File: src/rtl/ram_bist_pkg.sv
// rtl/ram_bist_pkg.sv - shared types and constants for the dual-port RAM BIST
// Holds the sequencer state enum, the two pass base patterns, the pass and
// pair counts, and the helper that selects a pass base pattern.
package ram_bist_pkg;

    typedef enum logic [2:0] {
        S_IDLE,
        S_WRITE,
        S_READ,
        S_FLUSH,
        S_DONE
    } state_t;

    localparam logic [7:0] PAT0  = 8'h55;
    localparam logic [7:0] PAT1  = 8'hAA;
    localparam int         NPASS = 2;
    localparam int         NPAIR = 4;
    localparam int         KW    = $clog2(NPAIR);

    function automatic logic [7:0] pass_base(input logic p);
        return p ? PAT1 : PAT0;
    endfunction

endpackage

File: src/rtl/ram_dual_bist_if.sv
// rtl/ram_dual_bist_if.sv - RAM-side bus between the BIST engine and a dual-port RAM
// Signals: we (shared write enable), addr_a/addr_b, din_a/din_b (write data),
// dout_a/dout_b (synchronous read data, one clk after the address).
// master: BIST engine side; slave: RAM side.
interface ram_dual_bist_if #(
    parameter int DW = 8,
    parameter int AW = 3
);
    logic          we;
    logic [AW-1:0] addr_a;
    logic [AW-1:0] addr_b;
    logic [DW-1:0] din_a;
    logic [DW-1:0] din_b;
    logic [DW-1:0] dout_a;
    logic [DW-1:0] dout_b;

    modport master (
        output we, addr_a, addr_b, din_a, din_b,
        input  dout_a, dout_b
    );

    modport slave (
        input  we, addr_a, addr_b, din_a, din_b,
        output dout_a, dout_b
    );
endinterface

File: src/rtl/ram_bist_chk.sv
// rtl/ram_bist_chk.sv - readback compare, port priority and first-fail latch
// Ports: clk, rst_n (sync, active-low), clear (start of a new test),
// rd_en/rd_addr_*/rd_exp_* (read issued this cycle and its expected data),
// dout_a/dout_b (RAM data), mismatch (comb, current compare failed),
// fail_addr/fail_data/fail_port (registered first failure).
module ram_bist_chk #(
    parameter int DW = 8,
    parameter int AW = 3
) (
    input  logic          clk,
    input  logic          rst_n,
    input  logic          clear,
    input  logic          rd_en,
    input  logic [AW-1:0] rd_addr_a,
    input  logic [AW-1:0] rd_addr_b,
    input  logic [DW-1:0] rd_exp_a,
    input  logic [DW-1:0] rd_exp_b,
    input  logic [DW-1:0] dout_a,
    input  logic [DW-1:0] dout_b,
    output logic          mismatch,
    output logic [AW-1:0] fail_addr,
    output logic [DW-1:0] fail_data,
    output logic          fail_port
);

    // Expected values travel one stage behind the issued address so they line
    // up with the RAM's one-cycle read latency.
    logic          cmp_valid;
    logic [AW-1:0] cmp_addr_a;
    logic [AW-1:0] cmp_addr_b;
    logic [DW-1:0] cmp_exp_a;
    logic [DW-1:0] cmp_exp_b;
    logic          failed;
    logic          miss_a;
    logic          miss_b;

    assign miss_a   = cmp_valid && (dout_a != cmp_exp_a);
    assign miss_b   = cmp_valid && (dout_b != cmp_exp_b);
    assign mismatch = miss_a || miss_b;

    always_ff @(posedge clk) begin
        if (!rst_n || clear) begin
            cmp_valid  <= 1'b0;
            cmp_addr_a <= '0;
            cmp_addr_b <= '0;
            cmp_exp_a  <= '0;
            cmp_exp_b  <= '0;
            failed     <= 1'b0;
            fail_addr  <= '0;
            fail_data  <= '0;
            fail_port  <= 1'b0;
        end else begin
            // A mismatch aborts the run, so the read still in flight is dropped.
            cmp_valid  <= rd_en && !mismatch;
            cmp_addr_a <= rd_addr_a;
            cmp_addr_b <= rd_addr_b;
            cmp_exp_a  <= rd_exp_a;
            cmp_exp_b  <= rd_exp_b;
            if (mismatch && !failed) begin
                failed <= 1'b1;
                // Port B carries the even (lower) address of the pair, so it wins.
                if (miss_b) begin
                    fail_addr <= cmp_addr_b;
                    fail_data <= dout_b;
                    fail_port <= 1'b1;
                end else begin
                    fail_addr <= cmp_addr_a;
                    fail_data <= dout_a;
                    fail_port <= 1'b0;
                end
            end
        end
    end

endmodule

File: src/rtl/ram_dual_bist.sv
// rtl/ram_dual_bist.sv - two-pass cross-port BIST sequencer for a dual-port RAM
// Ports: clk, rst_n (sync, active-low), start (accepted in IDLE/DONE only),
// busy/done/pass status, fail_addr/fail_data/fail_port first failure,
// ram (master side of the RAM bus: we, addr_*, din_*, dout_*).
// Each pass writes base^i (A even words, B odd words), then reads back
// crosswise (A odd, B even), then flushes the last compare.
module ram_dual_bist
    import ram_bist_pkg::*;
#(
    parameter int DW = 8,
    parameter int AW = 3
) (
    input  logic            clk,
    input  logic            rst_n,
    input  logic            start,
    output logic            busy,
    output logic            done,
    output logic            pass,
    output logic [AW-1:0]   fail_addr,
    output logic [DW-1:0]   fail_data,
    output logic            fail_port,
    ram_dual_bist_if.master ram
);

    state_t          state, state_n;
    logic [KW-1:0]   k, k_n;
    logic            p, p_n;

    logic            we_q, we_n;
    logic [AW-1:0]   addr_a_q, addr_a_n, addr_b_q, addr_b_n;
    logic [DW-1:0]   din_a_q, din_a_n, din_b_q, din_b_n;
    logic            busy_n, done_n, pass_n;

    logic            emit_wr, emit_rd, p_e, clear;
    logic [KW-1:0]   k_e;
    logic [7:0]      base_e;
    logic [AW-1:0]   even_e, odd_e;

    logic            mismatch;
    logic [DW-1:0]   cur_base;

    assign cur_base = DW'(pass_base(p));

    // Outputs always show the step named by state/k; the comb block therefore
    // prepares the bus values of the step being entered (p_e, k_e).
    always_comb begin
        state_n = state;
        k_n     = k;
        p_n     = p;
        busy_n  = 1'b0;
        done_n  = 1'b0;
        pass_n  = 1'b0;
        emit_wr = 1'b0;
        emit_rd = 1'b0;
        p_e     = p;
        k_e     = '0;
        clear   = 1'b0;

        unique case (state)
            S_IDLE, S_DONE: begin
                done_n = (state == S_DONE);
                pass_n = pass;
                if (start) begin
                    state_n = S_WRITE;
                    k_n     = '0;
                    p_n     = 1'b0;
                    p_e     = 1'b0;
                    emit_wr = 1'b1;
                    busy_n  = 1'b1;
                    done_n  = 1'b0;
                    pass_n  = 1'b0;
                    clear   = 1'b1;
                end
            end
            S_WRITE: begin
                busy_n = 1'b1;
                if (k == KW'(NPAIR - 1)) begin
                    state_n = S_READ;
                    k_n     = '0;
                    emit_rd = 1'b1;
                end else begin
                    k_n     = k + KW'(1);
                    k_e     = k + KW'(1);
                    emit_wr = 1'b1;
                end
            end
            S_READ: begin
                if (mismatch) begin
                    state_n = S_DONE;
                    done_n  = 1'b1;
                end else begin
                    busy_n = 1'b1;
                    if (k == KW'(NPAIR - 1)) begin
                        state_n = S_FLUSH;
                    end else begin
                        k_n     = k + KW'(1);
                        k_e     = k + KW'(1);
                        emit_rd = 1'b1;
                    end
                end
            end
            S_FLUSH: begin
                if (mismatch) begin
                    state_n = S_DONE;
                    done_n  = 1'b1;
                end else if (p == 1'(NPASS - 1)) begin
                    state_n = S_DONE;
                    done_n  = 1'b1;
                    pass_n  = 1'b1;
                end else begin
                    state_n = S_WRITE;
                    p_n     = 1'b1;
                    k_n     = '0;
                    p_e     = 1'b1;
                    emit_wr = 1'b1;
                    busy_n  = 1'b1;
                end
            end
            default: state_n = S_IDLE;
        endcase

        base_e   = pass_base(p_e);
        even_e   = AW'({k_e, 1'b0});
        odd_e    = AW'({k_e, 1'b1});
        we_n     = 1'b0;
        addr_a_n = '0;
        addr_b_n = '0;
        din_a_n  = '0;
        din_b_n  = '0;
        if (emit_wr) begin
            we_n     = 1'b1;
            addr_a_n = even_e;
            din_a_n  = DW'(base_e) ^ DW'(even_e);
            addr_b_n = odd_e;
            din_b_n  = DW'(base_e) ^ DW'(odd_e);
        end
        if (emit_rd) begin
            addr_a_n = odd_e;
            addr_b_n = even_e;
        end
    end

    always_ff @(posedge clk) begin
        if (!rst_n) begin
            state    <= S_IDLE;
            k        <= '0;
            p        <= 1'b0;
            we_q     <= 1'b0;
            addr_a_q <= '0;
            addr_b_q <= '0;
            din_a_q  <= '0;
            din_b_q  <= '0;
            busy     <= 1'b0;
            done     <= 1'b0;
            pass     <= 1'b0;
        end else begin
            state    <= state_n;
            k        <= k_n;
            p        <= p_n;
            we_q     <= we_n;
            addr_a_q <= addr_a_n;
            addr_b_q <= addr_b_n;
            din_a_q  <= din_a_n;
            din_b_q  <= din_b_n;
            busy     <= busy_n;
            done     <= done_n;
            pass     <= pass_n;
        end
    end

    assign ram.we     = we_q;
    assign ram.addr_a = addr_a_q;
    assign ram.addr_b = addr_b_q;
    assign ram.din_a  = din_a_q;
    assign ram.din_b  = din_b_q;

    ram_bist_chk #(.DW(DW), .AW(AW)) u_chk (
        .clk       (clk),
        .rst_n     (rst_n),
        .clear     (clear),
        .rd_en     (state == S_READ),
        .rd_addr_a (addr_a_q),
        .rd_addr_b (addr_b_q),
        .rd_exp_a  (cur_base ^ DW'(addr_a_q)),
        .rd_exp_b  (cur_base ^ DW'(addr_b_q)),
        .dout_a    (ram.dout_a),
        .dout_b    (ram.dout_b),
        .mismatch  (mismatch),
        .fail_addr (fail_addr),
        .fail_data (fail_data),
        .fail_port (fail_port)
    );

endmodule

File: src/flat_wrapper.sv
// flat-port wrapper written by rule: the top's interface ports become plain ports
module ram_dual_bist_flat import ram_bist_pkg::*;
#(
    parameter int DW = 8,
    parameter int AW = 3
)
  (clk, rst_n, start, busy, done, pass, fail_addr, fail_data, fail_port, ram_we, ram_addr_a, ram_addr_b, ram_din_a, ram_din_b, ram_dout_a, ram_dout_b);
  ram_dual_bist_if #(.DW(DW), .AW(AW)) ram_i ();
  input  logic clk;
  input  logic rst_n;
  input  logic start;
  output logic busy;
  output logic done;
  output logic pass;
  output logic [AW-1:0] fail_addr;
  output logic [DW-1:0] fail_data;
  output logic fail_port;
  output wire logic [$bits(ram_i.we)-1:0] ram_we;
  output wire logic [$bits(ram_i.addr_a)-1:0] ram_addr_a;
  output wire logic [$bits(ram_i.addr_b)-1:0] ram_addr_b;
  output wire logic [$bits(ram_i.din_a)-1:0] ram_din_a;
  output wire logic [$bits(ram_i.din_b)-1:0] ram_din_b;
  input wire logic [$bits(ram_i.dout_a)-1:0] ram_dout_a;
  input wire logic [$bits(ram_i.dout_b)-1:0] ram_dout_b;
  assign ram_we = ram_i.we;
  assign ram_addr_a = ram_i.addr_a;
  assign ram_addr_b = ram_i.addr_b;
  assign ram_din_a = ram_i.din_a;
  assign ram_din_b = ram_i.din_b;
  assign ram_i.dout_a = ram_dout_a;
  assign ram_i.dout_b = ram_dout_b;
  ram_dual_bist #(.DW(DW), .AW(AW)) u_core (.clk(clk), .rst_n(rst_n), .start(start), .busy(busy), .done(done), .pass(pass), .fail_addr(fail_addr), .fail_data(fail_data), .fail_port(fail_port), .ram(ram_i));
endmodule
File: config.mk
export PLATFORM = ihp-sg13g2
export DESIGN_NAME = ram_dual_bist_flat
export DESIGN_NICKNAME = d
export VERILOG_FILES = /design/src/rtl/ram_bist_pkg.sv /design/src/rtl/ram_dual_bist_if.sv /design/src/rtl/ram_bist_chk.sv /design/src/rtl/ram_dual_bist.sv /design/src/flat_wrapper.sv
export SDC_FILE = /design/constraint.sdc
export NUM_CORES = 1
export LEC_CHECK = 0
export ABC_AREA = 1
export BUFFER_PORTS_ARGS = -buffer_cell sg13g2_buf_2
export CAP_MARGIN = 40
export CORE_MARGIN = 24
export CORE_UTILIZATION = 54
export CTS_CLUSTER_DIAMETER = 80
export DETAILED_ROUTE_END_ITERATION = 10
export PLACE_DENSITY = 0.8
export SLEW_MARGIN = 0
export SYNTH_ARGS = -nofsm -noshare
export SYNTH_HDL_FRONTEND = slang
export SYNTH_SLANG_ARGS = --single-unit
File: constraint.sdc
create_clock -name clk -period 1.3 [get_ports clk]
set_input_delay 0.13 -clock clk [delete_from_list [all_inputs] [get_ports clk]]
set_output_delay 0.13 -clock clk [all_outputs]
set_load 0.05 [all_outputs]
==> impl_metrics.yaml, run 1 <==
place:
  io_buffers: 56
  dp_hpwl_um: 6510
  gp_congestion: 0.546
routing:
  metal4_wirelength_um: 149
  drc: 0
  top_layer: "Metal4"
  drt-metal2-wl_um: 4620
  vias_per_cell: 4.90
  route.antenna.remaining_nets: 0
  drtIter0Drc: 176
  vias: 1902
  drt_first_pass_iters: 4
  avgRoutedWirePerCell_um: 20.2
  wl_um: 7850
  metal3_length_um: 3090
critical_path:
  path_class: "reg -> reg"
  slowest_stage: "dfrbpq_2"
  startpoint: "u_core.u_chk.cmp_exp_a[2]$_SDFF_PP0_"
  slowest_delay_ps: 200
  critPathMaxFanout: 4
  cp-start-kind: "flip-flop"
  worstPathCellList: "xnor2_1, nand2_1, nor2_2, nand2_1, nand2_2, nand2_2, nor2b_2, nor2_2, inv_4, nor2_1, nor3_1, nor2_2"
  r2r_start: "u_core.u_chk.cmp_exp_a[2]$_SDFF_PP0_"
  crit_arrival_ps: 1360
  critPathMostFrequentCell: "nor2_2"
  crit_path_end_kind: "flip-flop"
  reg2reg_slack_ps: 50
  crit_required_ps: 1410
synth:
  ys_ff_latch: 42
  yosysWarnings: 1
  syn_inst: 276
  yosysSeqAreaShare_pct: 51.4
  syn-cell-area_um2: 4000
  yosysUniqueCellTypes: 20
  synth.avg_cell_area_um2: 14.5
timing:
  max_freq_ghz: 0.802
  fin_crit_sh_pct: 95.9
  worstMarginPinSlew_ps: 272
  fin_worst_skew_ps: 4.92
  slew_viol_final: 0
  drv_fanout: 0
  tns_ps: 0
  min_period_ps: 1250
  grt_setup_unrepaired: "yes"
  slew_headroom_pct: 89.2
  finalHoldViolCount: 0
  whs_ps: 108
  setup_viol: 0
die:
  rows: 22
  well_tap_count: 0
  core_um2: 7150
  die_h_um: 134
  dieArea_um2: 18000
  initial_core_util_pct: 56.0
  io_pins: 57
  die_w_um: 134
clock_network:
  cts.sinks: 42
  cts_tree: "done"
  cts_buffers: 9
  root_buffer: "buf_4"
  h-tree-depth: 3
  cts.path.max_buffers: 2
  clk_pin_slew_ps: 40
  clk_latency_ps: 220
  cts_hold_buf: 0
layout:
  regArea_um2: 2060
  fillers: 361
  layout.nets: 403
  antenna_cells: 0
  drive_above_1_share_pct: 24.7
  area_growth_pct: 25.7
  multi_input_area_um2: 1670
global_routing:
  grt_pass1_vias: 1824
  antenna_found_initial: 0
  grt_pass1_wl_um: 11800
  grt_max_degree: 9
  grt-ovfl-total: 0
  track_usage_pct: 6.00
min_path:
  hold_path.class: "in -> reg"
  hp-start: "rst_n"
status:
  status: "finished clean"
pwr:
  p_leak_nw: 155
  powerDensity_nw_per_um2: 807
  peakVddDrop_mv: 7.16
flow_run:
  drv_cap: 0
Yosys cell counts:
cell type / count / share of area, %
nor2_2: 2 / 0.54
nand2b_1: 1 / 0.23
nor2b_1: 17 / 3.9
o21ai_1: 17 / 3.9
xnor2_1: 8 / 2.9
a21oi_1: 28 / 6.3
a22oi_1: 2 / 0.54
tiehi: 1 / 0.18
nor3_1: 5 / 1.1
buf_2: 3 / 0.68
dfrbpq_1: 42 / 51
nand2_1: 42 / 7.6
inv_1: 27 / 3.7
nor2b_2: 1 / 0.32
nand3_1: 10 / 2.3
nand2_2: 5 / 1.4
nor2_1: 39 / 7.1
inv_4: 1 / 0.27
buf_1: 18 / 3.3
xor2_1: 7 / 2.5
per-layer routing:
layer | up-vias | GRT usage, %
Metal1 | 1073 | -
Metal2 | 801 | 16.4
Metal3 | 28 | 8.59
Metal4 | 0 | 0
Metal5 | - | 0
layout make-up:
cell class / count / area share [%]
Sequential cell: 42 / 41.0
Multi-Input combinational cell: 184 / 33.2
Timing Repair Buffer: 77 / 13.3
Tie cell: 42 / 6.05
Inverter: 28 / 3.21
Clock buffer: 9 / 2.59
Clock inverter: 6 / 0.649
worst paths after layout:
path              cells past startpoint                                     end
setup / recovery                     12                u_core.k[0]$_SDFFE_PN0P_
hold / removal                        3                u_core.k[0]$_SDFFE_PN0P_
setup reg to reg                     12                u_core.k[0]$_SDFFE_PN0P_
hold reg to reg                       2  u_core.u_chk.fail_addr[1]$_SDFFE_PP0P_
flip-flops by register name (all words and copies together) (netlist names), 2 cells and up:
signal and flops:
u_core.k 2, u_core.ram.addr_a 2, u_core.ram.addr_b 2, u_core.ram.din_b 4, u_core.state 3, u_core.u_chk.cmp_addr_a 2, u_core.u_chk.cmp_addr_b 2, u_core.u_chk.cmp_exp_a 5
u_core.u_chk.fail_addr 3, u_core.u_chk.fail_data 8
critical path: cells and delay by family, from the launching register on:
kind          cells  cell delay, ps
simple gates     10             760
flops             1             200
xor+xnor          1             130
buf+inv           1              50
placed cells by master, fill, tap and decap left out, drive strengths merged:
cell type | Yosys | layout
buf | 21 | 86
nand2 | 47 | 47
tiehi | 1 | 42
dfrbpq | 42 | 42
nor2 | 41 | 41
inv | 28 | 34
a21oi | 28 | 28
nor2b | 18 | 18
o21ai | 17 | 17
nand3 | 10 | 10
xnor2 | 8 | 8
xor2 | 7 | 7
nor3 | 5 | 5
a22oi | 2 | 2
nand2b | 1 | 1
per-stage QoR:
step	total power [mW]	worst slack (ps)	instances	area, um2	utilization (%)
finish	4.07	53.8	388	5030	70.5
global route	4.27	-45.7	388	5030	70.5
CTS	4.02	5.09	381	4920	68.9
detailed placement	3.46	10.6	365	4750	66.5
global placement	3.43	53.8	365	4750	66.5
floorplan	3.13	206	317	4300	-
report_power, final:
part | switching (mW) | internal (mW)
logic | 0.891 | 0.445
clock network | 0.285 | 0.268
registers | 0.104 | 2.07
kinds of logic (layout without fill, tap and decap cells):
family	after synthesis	in the layout	share of synthesized area, %
flops	42	42	51.4
other cells	1	42	0.181
buf+inv	49	120	7.88
compound gates	47	47	10.7
simple gates	122	122	24.4
xor+xnor	15	15	5.44
timing repair:
action | 4_1_cts | 5_1_grt
pin swaps | 1 | 12
setup endpoints to repair | 1 | 22
setup buffers | 1 | 7
gates resized for setup | 1 | 20
Note: power is estimated with default switching activity, not from simulation.
==> run 2: changes to the inputs <==
CORE_ASPECT_RATIO = 1.4   (was default)
PLACE_DENSITY = 0.81   (was 0.8)
==> run 2 against run 1 <==
Compared with the run above: setup slack gained 56 ps; sequential share of layout area decreased by 0.37 points; combinational power about the same; utilization is 0.85 points higher; flip-flop and latch count stayed put; largest power group unchanged; largest cell class unchanged.
==> impl_metrics.yaml, run 2 (synthesis results as in run 1) <==
critical_path:
  reg2reg_slack_ps: 110
  crit_path_end_kind: "flip-flop"
  crit_arrival_ps: 1290
  cp-start-kind: "flip-flop"
  path_class: "reg -> reg"
  critPathMaxFanout: 8
  crit_required_ps: 1400
die:
  initial_core_util_pct: 56.2
  rows: 26
  well_tap_count: 0
  io_pins: 57
  core_um2: 7120
  dieArea_um2: 18100
  die_w_um: 121
  die_h_um: 150
timing:
  fin_crit_sh_pct: 91.5
  worstMarginPinSlew_ps: 260
  max_freq_ghz: 0.840
  drv_fanout: 0
  grt_setup_unrepaired: "yes"
  slew_viol_final: 0
  slew_headroom_pct: 89.6
  setup_viol: 0
  min_period_ps: 1190
  whs_ps: 93.8
  finalHoldViolCount: 0
  fin_worst_skew_ps: 5.09
routing:
  route.antenna.remaining_nets: 0
  avgRoutedWirePerCell_um: 19.0
  drtIter0Drc: 152
  wl_um: 7440
  vias: 1913
  drc: 0
  drt_first_pass_iters: 4
  vias_per_cell: 4.88
place:
  dp_hpwl_um: 6160
  gp_congestion: 0.490
  dpl.cell_count: 365
  place_area_um2: 4770
  io_buffers: 56
pwr:
  powerDensity_nw_per_um2: 799
  p_leak_nw: 151
  peakVddDrop_mv: 11.6
layout:
  fillers: 360
  final_cell_mix: "buf_2 (61), tiehi (42), dfrbpq_1 (38)"
  antenna_cells: 0
  final_cells: 392
  drive_above_1_share_pct: 24.7
  regMostFlops: "u_core.u_chk.fail_data"
  area_growth_pct: 26.9
  regArea_um2: 2060
  final_common_cell: "buf_2"
  layout.nets: 407
  fin_area_um2: 5080
  largest_register_ff_count: 8
  multi_input_area_um2: 1670
clock_network:
  clk_latency_ps: 220
  h-tree-depth: 3
  clk_pin_slew_ps: 40
  root_buffer: "buf_4"
  cts_buffers: 9
  cts_hold_buf: 0
  cts.sinks: 42
  cts.path.max_buffers: 2
  cts_tree: "done"
status:
  status: "finished clean"
flow_run:
  drv_cap: 0
global_routing:
  grt_pass1_vias: 1807
  grt-ovfl-total: 0
  grt_max_degree: 9
  grt_pass1_wl_um: 11300
  antenna_found_initial: 0
  track_usage_pct: 5.77
min_path:
  hold_path.class: "in -> reg"
-- run 2: worst paths after layout --
kind | depth (start not counted) | end | startpoint
setup / recovery | 12 | u_core.ram.din_b[2]$_SDFF_PN0_ | u_core.u_chk.cmp_exp_a[5]$_SDFF_PP0_
hold / removal | 3 | u_core.k[0]$_SDFFE_PN0P_ | rst_n
setup reg to reg | 12 | u_core.ram.din_b[2]$_SDFF_PN0_ | u_core.u_chk.cmp_exp_a[5]$_SDFF_PP0_
hold reg to reg | 2 | u_core.u_chk.fail_addr[2]$_SDFFE_PP0P_ | u_core.u_chk.cmp_addr_b[2]$_SDFF_PP0_
-- run 2: worst max-delay path: stages, from the launching register on --
cell      delay [ps]
dfrbpq_2         220
o21ai_1          110
nand2_1          100
nor2_2            60
nand2_1           60
nand2_2           50
nand2_2           60
nor2b_2           80
nor2_2            60
inv_4             50
nand2_2           60
xor2_1           120
nor2_2            60
-- run 2: power breakdown --
group          switching (mW)  total [mW]  internal (mW)
logic                   0.872        1.34          0.464
clock network           0.282       0.550          0.268
registers               0.101        2.17           2.07
total                    1.26        4.06           2.80
-- run 2: what timing repair did --
| action | CTS | global route |
|---|---|---|
| resized for setup | 1 | 16 |
| endpoints found under the hold margin | 0 | 0 |
| pin swaps | 0 | 13 |
| setup buffers | 0 | 12 |
| setup endpoints to repair | 1 | 21 |
-- run 2: cell type report --
type | count | share of cell area (%)
multi-input cells | 184 | 32.9
clock buffers | 9 | 2.57
flip-flops and latches | 42 | 40.6
inverters | 28 | 3.14
tie cells | 42 | 6.00
repair buffers | 81 | 14.1
clock inverters | 6 | 0.643
-- run 2: per-stage QoR --
| stage | setup WS [ps] | util, % | setup TNS, ps | power (mW) |
|---|---|---|---|---|
| after CTS | 29.9 | 69.3 | 0 | 4.02 |
| after global routing | -10.1 | 71.3 | -21.3 | 4.27 |
| after detailed placement | 20.9 | 67.0 | 0 | 3.46 |
| final | 110 | 71.3 | 0 | 4.06 |
| after floorplan | 206 | - | 0 | 3.13 |
| after global placement | 62.5 | 67.0 | 0 | 3.44 |
-- run 2: per-layer routing --
layer   track usage, %  wire length, um  up-vias
Metal1               -                -     1079
Metal2            16.8             4600      793
Metal3            7.40             2630       41
Metal4               0              209        0
Metal5               0                0        -
